`config.mk`:
```
export PLATFORM = asap7
export DESIGN_NAME = lsu_align
export DESIGN_NICKNAME = d
export VERILOG_FILES = /design/src/rtl/lsu_align.sv
export SDC_FILE = /design/constraint.sdc
export NUM_CORES = 1
export LEC_CHECK = 0
export ABC_AREA = 1
export BUFFER_PORTS_ARGS = -buffer_cell BUFx2_ASAP7_75t_R
export CORE_ASPECT_RATIO = 1.4
export CORE_MARGIN = 1.5
export CORE_UTILIZATION = 51
export CORNER = BC
export CTS_CLUSTER_DIAMETER = 25
export CTS_CLUSTER_SIZE = 12
export DETAILED_ROUTE_END_ITERATION = 8
export PLACE_DENSITY = 0.79
export SLEW_MARGIN = 0
export SYNTH_ARGS = -nofsm -noshare
export SYNTH_HDL_FRONTEND = slang
export SYNTH_SLANG_ARGS = --single-unit
```
`constraint.sdc`:
```
# times in ps, capacitances in fF
create_clock -name i_clk -period 180 [get_ports i_clk]
set_input_delay 36 -clock i_clk [delete_from_list [all_inputs] [get_ports i_clk]]
set_output_delay 36 -clock i_clk [all_outputs]
set_load 1 [all_outputs]
```
`src/rtl/lsu_align.sv`:
```
// Load/store alignment unit: byte-lane extract for loads, read-modify-write for SB/SH,
// word-only traffic to memory over exec/fin. Optional macro: LSU_MISALIGN_TRAP_EN.
module lsu_align #(
    parameter int ADDR_W = 32
) (
    input  logic              i_clk,
    input  logic              i_reset_n,
    input  logic              i_req,
    input  logic              i_we,
    input  logic [2:0]        i_funct3,
    input  logic [ADDR_W-1:0] i_addr,
    input  logic [31:0]       i_wdata,
    output logic              o_ready,
    output logic              o_done,
    output logic [31:0]       o_rdata,
    output logic              o_err,
    output logic              o_mem_exec,
    output logic              o_mem_we,
    output logic [2:0]        o_mem_sel,
    output logic [ADDR_W-1:0] o_mem_addr,
    output logic [31:0]       o_mem_data,
    input  logic [31:0]       i_mem_data,
    input  logic              i_mem_fin,
    output logic [2:0]        o_state
);

    typedef enum logic [2:0] {
        S_IDLE = 3'd0,
        S_RD   = 3'd1,
        S_GAP  = 3'd2,
        S_WR   = 3'd3,
        S_DONE = 3'd4,
        S_ERR  = 3'd5
    } state_t;

    state_t              state_q, state_d;
    logic [ADDR_W-1:0]   addr_q;
    logic [2:0]          f3_q;
    logic                we_q;
    logic [1:0]          lane_q;
    logic [31:0]         wdata_q;
    logic [31:0]         rdata_q;
    logic [31:0]         mem_data_q;

    logic                accept;
    logic                f3_ok;
    logic                trap;
    logic [1:0]          lane_d;

    // Handshake: a request is taken only on an edge where i_req=1 and o_ready=1.
    // Memory side: o_mem_exec stays high until i_mem_fin=1 is sampled, and is only
    // raised again after i_mem_fin has been seen low.
    assign accept = i_req && (state_q == S_IDLE);

    always_comb begin
        f3_ok = 1'b0;
        if (i_we) begin
            case (i_funct3)
                3'b000, 3'b001, 3'b010: f3_ok = 1'b1;
                default:                f3_ok = 1'b0;
            endcase
        end else begin
            case (i_funct3)
                3'b000, 3'b001, 3'b010, 3'b100, 3'b101: f3_ok = 1'b1;
                default:                                f3_ok = 1'b0;
            endcase
        end
    end

`ifdef LSU_MISALIGN_TRAP_EN
    assign trap = ((i_funct3[1:0] == 2'b01) && i_addr[0]) ||
                  ((i_funct3[1:0] == 2'b10) && (i_addr[1:0] != 2'b00));
`else
    assign trap = 1'b0;
`endif

    // Halves and words are force-aligned; with trapping enabled those cases never reach memory.
    always_comb begin
        case (i_funct3[1:0])
            2'b00:   lane_d = i_addr[1:0];
            2'b01:   lane_d = {i_addr[1], 1'b0};
            default: lane_d = 2'b00;
        endcase
    end

    function automatic logic [31:0] load_extract(input logic [31:0] word,
                                                 input logic [2:0]  f3,
                                                 input logic [1:0]  lane);
        logic [31:0] sh;
        sh = word >> {lane, 3'b000};
        case (f3)
            3'b000:  load_extract = {{24{sh[7]}}, sh[7:0]};
            3'b001:  load_extract = {{16{sh[15]}}, sh[15:0]};
            3'b100:  load_extract = {24'h0, sh[7:0]};
            3'b101:  load_extract = {16'h0, sh[15:0]};
            default: load_extract = sh;
        endcase
    endfunction

    function automatic logic [31:0] store_merge(input logic [31:0] word,
                                                input logic [31:0] wd,
                                                input logic [2:0]  f3,
                                                input logic [1:0]  lane);
        logic [31:0] mask;
        case (f3[1:0])
            2'b00:   mask = 32'h0000_00FF;
            2'b01:   mask = 32'h0000_FFFF;
            default: mask = 32'hFFFF_FFFF;
        endcase
        store_merge = (word & ~(mask << {lane, 3'b000})) | ((wd & mask) << {lane, 3'b000});
    endfunction

    always_comb begin
        state_d = state_q;
        case (state_q)
            S_IDLE: begin
                if (accept) begin
                    if (!f3_ok || trap)                      state_d = S_ERR;
                    else if (i_we && (i_funct3 == 3'b010))   state_d = S_WR;
                    else                                     state_d = S_RD;
                end
            end
            S_RD:    if (i_mem_fin) state_d = we_q ? S_GAP : S_DONE;
            S_GAP:   if (!i_mem_fin) state_d = S_WR;
            S_WR:    if (i_mem_fin) state_d = S_DONE;
            S_DONE:  state_d = S_IDLE;
            S_ERR:   state_d = S_IDLE;
            default: state_d = S_IDLE;
        endcase
    end

    always_ff @(posedge i_clk or negedge i_reset_n) begin
        if (!i_reset_n) begin
            state_q    <= S_IDLE;
            addr_q     <= '0;
            f3_q       <= 3'b000;
            we_q       <= 1'b0;
            lane_q     <= 2'b00;
            wdata_q    <= 32'h0;
            rdata_q    <= 32'h0;
            mem_data_q <= 32'h0;
        end else begin
            state_q <= state_d;
            if (accept) begin
                addr_q     <= {i_addr[ADDR_W-1:2], 2'b00};
                f3_q       <= i_funct3;
                we_q       <= i_we;
                lane_q     <= lane_d;
                wdata_q    <= i_wdata;
                mem_data_q <= i_wdata;
            end
            if ((state_q == S_RD) && i_mem_fin) begin
                if (we_q) mem_data_q <= store_merge(i_mem_data, wdata_q, f3_q, lane_q);
                else      rdata_q    <= load_extract(i_mem_data, f3_q, lane_q);
            end
        end
    end

    assign o_ready    = (state_q == S_IDLE);
    assign o_done     = (state_q == S_DONE) || (state_q == S_ERR);
    assign o_err      = (state_q == S_ERR);
    assign o_rdata    = rdata_q;
    assign o_mem_exec = (state_q == S_RD) || (state_q == S_WR);
    assign o_mem_we   = (state_q == S_WR);
    assign o_mem_sel  = 3'b010;
    assign o_mem_addr = addr_q;
    assign o_mem_data = mem_data_q;
    assign o_state    = state_q;

endmodule
```
# After elaboration in Yosys (flattened, before gate mapping)
# Index checks and enable logic that the tools add are counted.
# totals
register_bits,135
in_bits,104
elab_cells,67
# classes
shifts,3
bitwise,5
n_mux,19
n_reduce_logical,14
eq_ne,18
# op_table
operator,n
two-way mux 32 bit,5
case mux 32 bit (4 select lines),1
bitwise AND 32 bit,2
case mux 32 bit (2 select lines),1
<< shifter 32 x 5 -> 32 bit,2
inverter 32 bit,1
OR 32 bit,1
right shift 32 x 5 -> 32 bit,1
"== test 3 bit, second input constant",6
two-way mux 3 bit,6
case mux 3 bit (4 select lines),1
"== test 3 x 1 -> 1 bit, second input constant",3
"== test 3 x 2 -> 1 bit, second input constant",3
zero test 3 bit,3
OR reduction 5 bit,1
"== test 2 x 1 -> 1 bit, second input constant",2
zero test 2 bit,2
"!= test 2 x 1 -> 1 bit, second input constant",2
"!= test 2 bit, second input constant",2
case mux 2 bit (2 select lines),1
AND reduction 4 bit,1
logical AND 1 bit,3
two-way mux 1 bit,3
OR reduction 3 bit,1
other kinds (4),5

# Logic depth before layout (Yosys ltp)
# logic_depth
depth_word,10
ltp_mapped,8
depth_no_buf,6

# Least setup slack after synthesis
# No wires, ideal clock.
# synth_timing
path_kind,flip-flop to flip-flop
from,"register state_q[1], in the netlist o_state[1]"
to,"register mem_data_q[29], in the netlist o_mem_data[29]"
path_slack_ps,-4.4
setup_time_ps,15.1
arrival_ps,169.2
path_buffers,2
required_time_ps,164.9
stages_incl_launch_ff,8
path_cell_list,DFFASRHQNx1 -> NAND2x1 -> NOR2x2 -> BUFx12f -> BUFx12f -> OAI21x1 -> NOR2x1 -> AOI21x1
# synth_between
elab_chain_cells,5
word_cells_on_any_way,7
classes_between,eq/ne: 1; mux: 3; reduce/logical: 3
# synth_rtl
item,line_no,text
"start, declared",36,"state_t state_q, state_d;"
"start signal, assigned",143,state_q <= state_d;
zero test 3 bit,53,assign accept = i_req && (state_q == S_IDLE);
logical AND 1 bit,53,
two-way mux 32 bit,144,if (accept) begin
two-way mux 32 bit,153,"if (we_q) mem_data_q <= store_merge(i_mem_data, wdata_q, f3_q, lane_q);"
two-way mux 32 bit *,152,if ((state_q == S_RD) && i_mem_fin) begin
"end signal, assigned",150,mem_data_q <= i_wdata;
"end signal, assigned",153,
"end, declared",43,logic [31:0] mem_data_q;
# Every way passes the cells marked *; elsewhere a longest branch is shown, timed or not.
# A chain may end at the register's enable or synchronous reset.

# Final worst setup path
# layout_timing
from,"register state_q[2], in the netlist o_state[2]"
to,output o_err
# layout_between
elab_chain_cells,1
# layout_rtl
item,line_no,text
== test 3 bit,161,assign o_err = (state_q == S_ERR);
"end, declared",16,"output logic o_err,"
# Every way passes these cells.

==> flow_summary.json <==
{
  "outcome": "finished, violations left",
  "failed_checks": "setup timing",
  "m3WireLength_um": 2020,
  "syn_area_um2": 123,
  "wire_per_inst_um": 2.19,
  "cts_made_buffers": 17,
  "finalHoldViolCount": 0,
  "ys_seq_area_share_pct": 41.7,
  "setup_ws_ps": -34.2,
  "clk_path_buf_depth": 2,
  "tritoncts": "built",
  "dpl_cell_area_um2": 151,
  "nFillCells": 1034,
  "synth_flop_cell": "DFFASRHQNx1",
  "fmax_ghz": 4.67,
  "areaGrowthSynthToFinish_pct": 48.7,
  "layout-drive-gt1-share_pct": 45.6,
  "num_antenna_cells": 0,
  "cp_data_arrival_time_ps": 178,
  "overflow": 0,
  "finClkSkew_ps": 3.50,
  "wl_m2_um": 1010,
  "cpPeakStageDelay_ps": 40,
  "slew_viol_final": 0,
  "setup_violations": 140,
  "final_core_util_pct": 77.2,
  "htreeDepth": 4,
  "drv_cap": 0,
  "vias": 10685,
  "clockRootBuffer": "BUFx4",
  "synthArstFlopShare_pct": 100,
  "syn_inst": 927,
  "drc_errors": 0,
  "fp.dieW_um": 16.1,
  "dpl_worst_slack_ps": -9.00,
  "clkTransAtPathRegs_ps": 11,
  "tightest_slew_ps": 78.5,
  "synth_largest_area_cell": "DFFASRHQNx1",
  "worst-setup-path-type": "flip-flop to output pin",
  "crit_chain": "BUFx3 > BUFx6f > INVx4 > AND3x1 > BUFx3",
  "p_seq_share_pct": 25.7,
  "p_switching_w": 0.00398,
  "cp-end-kind": "output pin",
  "nets": 1618,
  "grt_pass1_wl_um": 5250,
  "drtAntennaViolNets": 0,
  "r2r-start": "o_state[0]",
  "seq_area_um2": 51.2,
  "placed_cells": 1440,
  "final_cell_area_um2": 183,
  "finalCriticalPeriod_ps": 214,
  "power_leakage_nw": 107,
  "core_um2": 236,
  "routed_wl_um": 3640,
  "switching_share_pct": 42.0,
  "grt_max_degree": 23,
  "power_density_nw_per_um2": 51900,
  "period_share_pct": 119,
  "cpMaxStageDelayCell": "DFFASRHQNx1",
  "ir_drop_mv": 13.7,
  "critPathLaunchType": "flip-flop",
  "clk-insertion-delay-late_ps": 63,
  "crit_family": "buffers and inverters",
  "routed_via_density": 6.43,
  "min_path_type": "primary input to flip-flop",
  "port_buffers": 205,
  "synth_warnings": 1,
  "yosys.cell_types.count": 30,
  "p_int_w": 0.00550,
  "pwr-share-comb_pct": 60.9,
  "rsz0062_at_grt": "yes",
  "ioPinCount": 211,
  "cp_common_cell": "BUFx3",
  "dieArea_um2": 344,
  "grt_pass1_vias": 9901,
  "critical_path.n_buffers_inverters": 4,
  "worstHoldStart": "i_wdata[1]",
  "multi_input_area_um2": 64.9,
  "drt_iter0_drc": 134,
  "slew_headroom_pct": 75.5,
  "synth_top_area_share_pct": 41.7,
  "routabilityCongestion": 0.605,
  "cts_sinks": 135,
  "worstPathRequired_ps": 144,
  "avgSynthCellArea_um2": 0.133,
  "crit_fanout": 4,
  "drtPass1Iterations": 4,
  "grt_util_all_layers_pct": 12.1,
  "die_h_um": 21.4,
  "yosys-top-cells-area": "DFFASRHQNx1 42%, NOR2x1 9.6%, AOI21x1 8.4%",
  "p_clk_share_pct": 13.3,
  "start_util_pct": 52.0,
  "place_hpwl_um": 2510,
  "rows": 67,
  "startpoint": "o_state[2]",
  "final_cells": 1661,
  "m4RoutedLength_um": 468,
  "postSynthRegisterBits": 135
}
-- final cells by class --
| class | count | share of cell area (%) |
|---|---|---|
| tie cells | 140 | 3.35 |
| repair buffers | 485 | 24.1 |
| multi-input cells | 588 | 35.6 |
| clock inverters | 4 | 0.176 |
| inverters | 147 | 3.74 |
| well taps | 134 | 2.14 |
| clock buffers | 28 | 2.86 |
| flip-flops and latches | 135 | 28.0 |
-- synth_stat cells (11+ instances only) --
cell type	number
AND2x2	41
AO21x1	75
AOI21x1	88
BUFx2	24
BUFx3	11
BUFx6f	16
DFFASRHQNx1	135
INVx1	140
NAND2x1	89
NOR2x1	135
OA21x2	22
OAI21x1	81
OAI22x1	12
-- what timing repair did --
action | CTS | global route
cloned | 11 | 6
setup buffers | 33 | 31
hold buffers | 103 | 15
resized for setup | 121 | 120
pin swaps | 35 | 38
setup endpoints to repair | 123 | 127
endpoints found under the hold margin | 100 | 21
-- final timing paths --
kind                            slack, ps  cells past startpoint             to
max in group asynchronous             135                      3  o_mem_data[1]
min in group asynchronous               7                      3    wdata_q[29]
worst min register to register         40                      1     wdata_q[9]
worst max-delay path                  -34                      5          o_err
worst min-delay path                    1                      5  o_mem_data[1]
worst max register to register        -33                     11     o_rdata[2]
-- metrics by stage --
| stage | TNS, ps | hold WS (ps) | power (W) |
|---|---|---|---|
| finish | -3002 | 1.21 | 0.00948 |
| global route | -3701 | -0.0653 | 0.00977 |
| CTS | -1918 | 0.0627 | 0.00896 |
| detailed placement | -461 | 39.1 | 0.00709 |
| global placement | -260 | 39.2 | 0.00704 |
| floorplan | -19.3 | 19.1 | 0.00596 |
-- cells by family after synthesis --
logic type	synth area share (%)
and+or+nand+nor	21.7
AOI/OAI and AO/OA	26.2
buffers and inverters	10.3
DFF	41.7
other	0.0712
-- layout by cell type (no fill, tap or decap), drive strengths merged, types with 22 or more instances in the layout --
cell	count
AO21	75
NAND2	92
INV	151
BUF	513
AND2	41
AOI21	88
OAI21	81
DFFASRHQN	135
TIEHI	136
OA21	22
NOR2	140
-- per-layer routing --
layer | share of wire (%) | global-route usage (%)
M7 | 0 | 0
M6 | 0 | 0
M5 | 3.8 | 3.66
M4 | 13 | 4.69
M3 | 56 | 27.3
M2 | 28 | 22.9
-- power by group through the flow --
| stage | Sequential, W | Combinational [W] | Clock (W) |
|---|---|---|---|
| global route | 0.00246 | 0.00600 | 0.00130 |
| finish | 0.00244 | 0.00577 | 0.00126 |
| global placement | 0.00240 | 0.00464 | 0 |
| floorplan | 0.00234 | 0.00362 | 0 |
| detailed placement | 0.00240 | 0.00468 | 0 |
| CTS | 0.00238 | 0.00531 | 0.00127 |
-- registers in the layout, indices dropped and copies added (netlist names) --
signal and cells:
f3_q 3, lane_q 2, o_mem_addr 30, o_mem_data 32, o_rdata 32, o_state 3, wdata_q 32, we_q 1
-- tightest hold or removal path, delay by kind of cell --
kind | cells | cell delay [ps]
AO/OA/AOI/OAI | 1 | 7
buffers and inverters | 2 | 19
AND/OR/NAND/NOR | 2 | 14
Note: power is estimated with default switching activity, not from simulation.
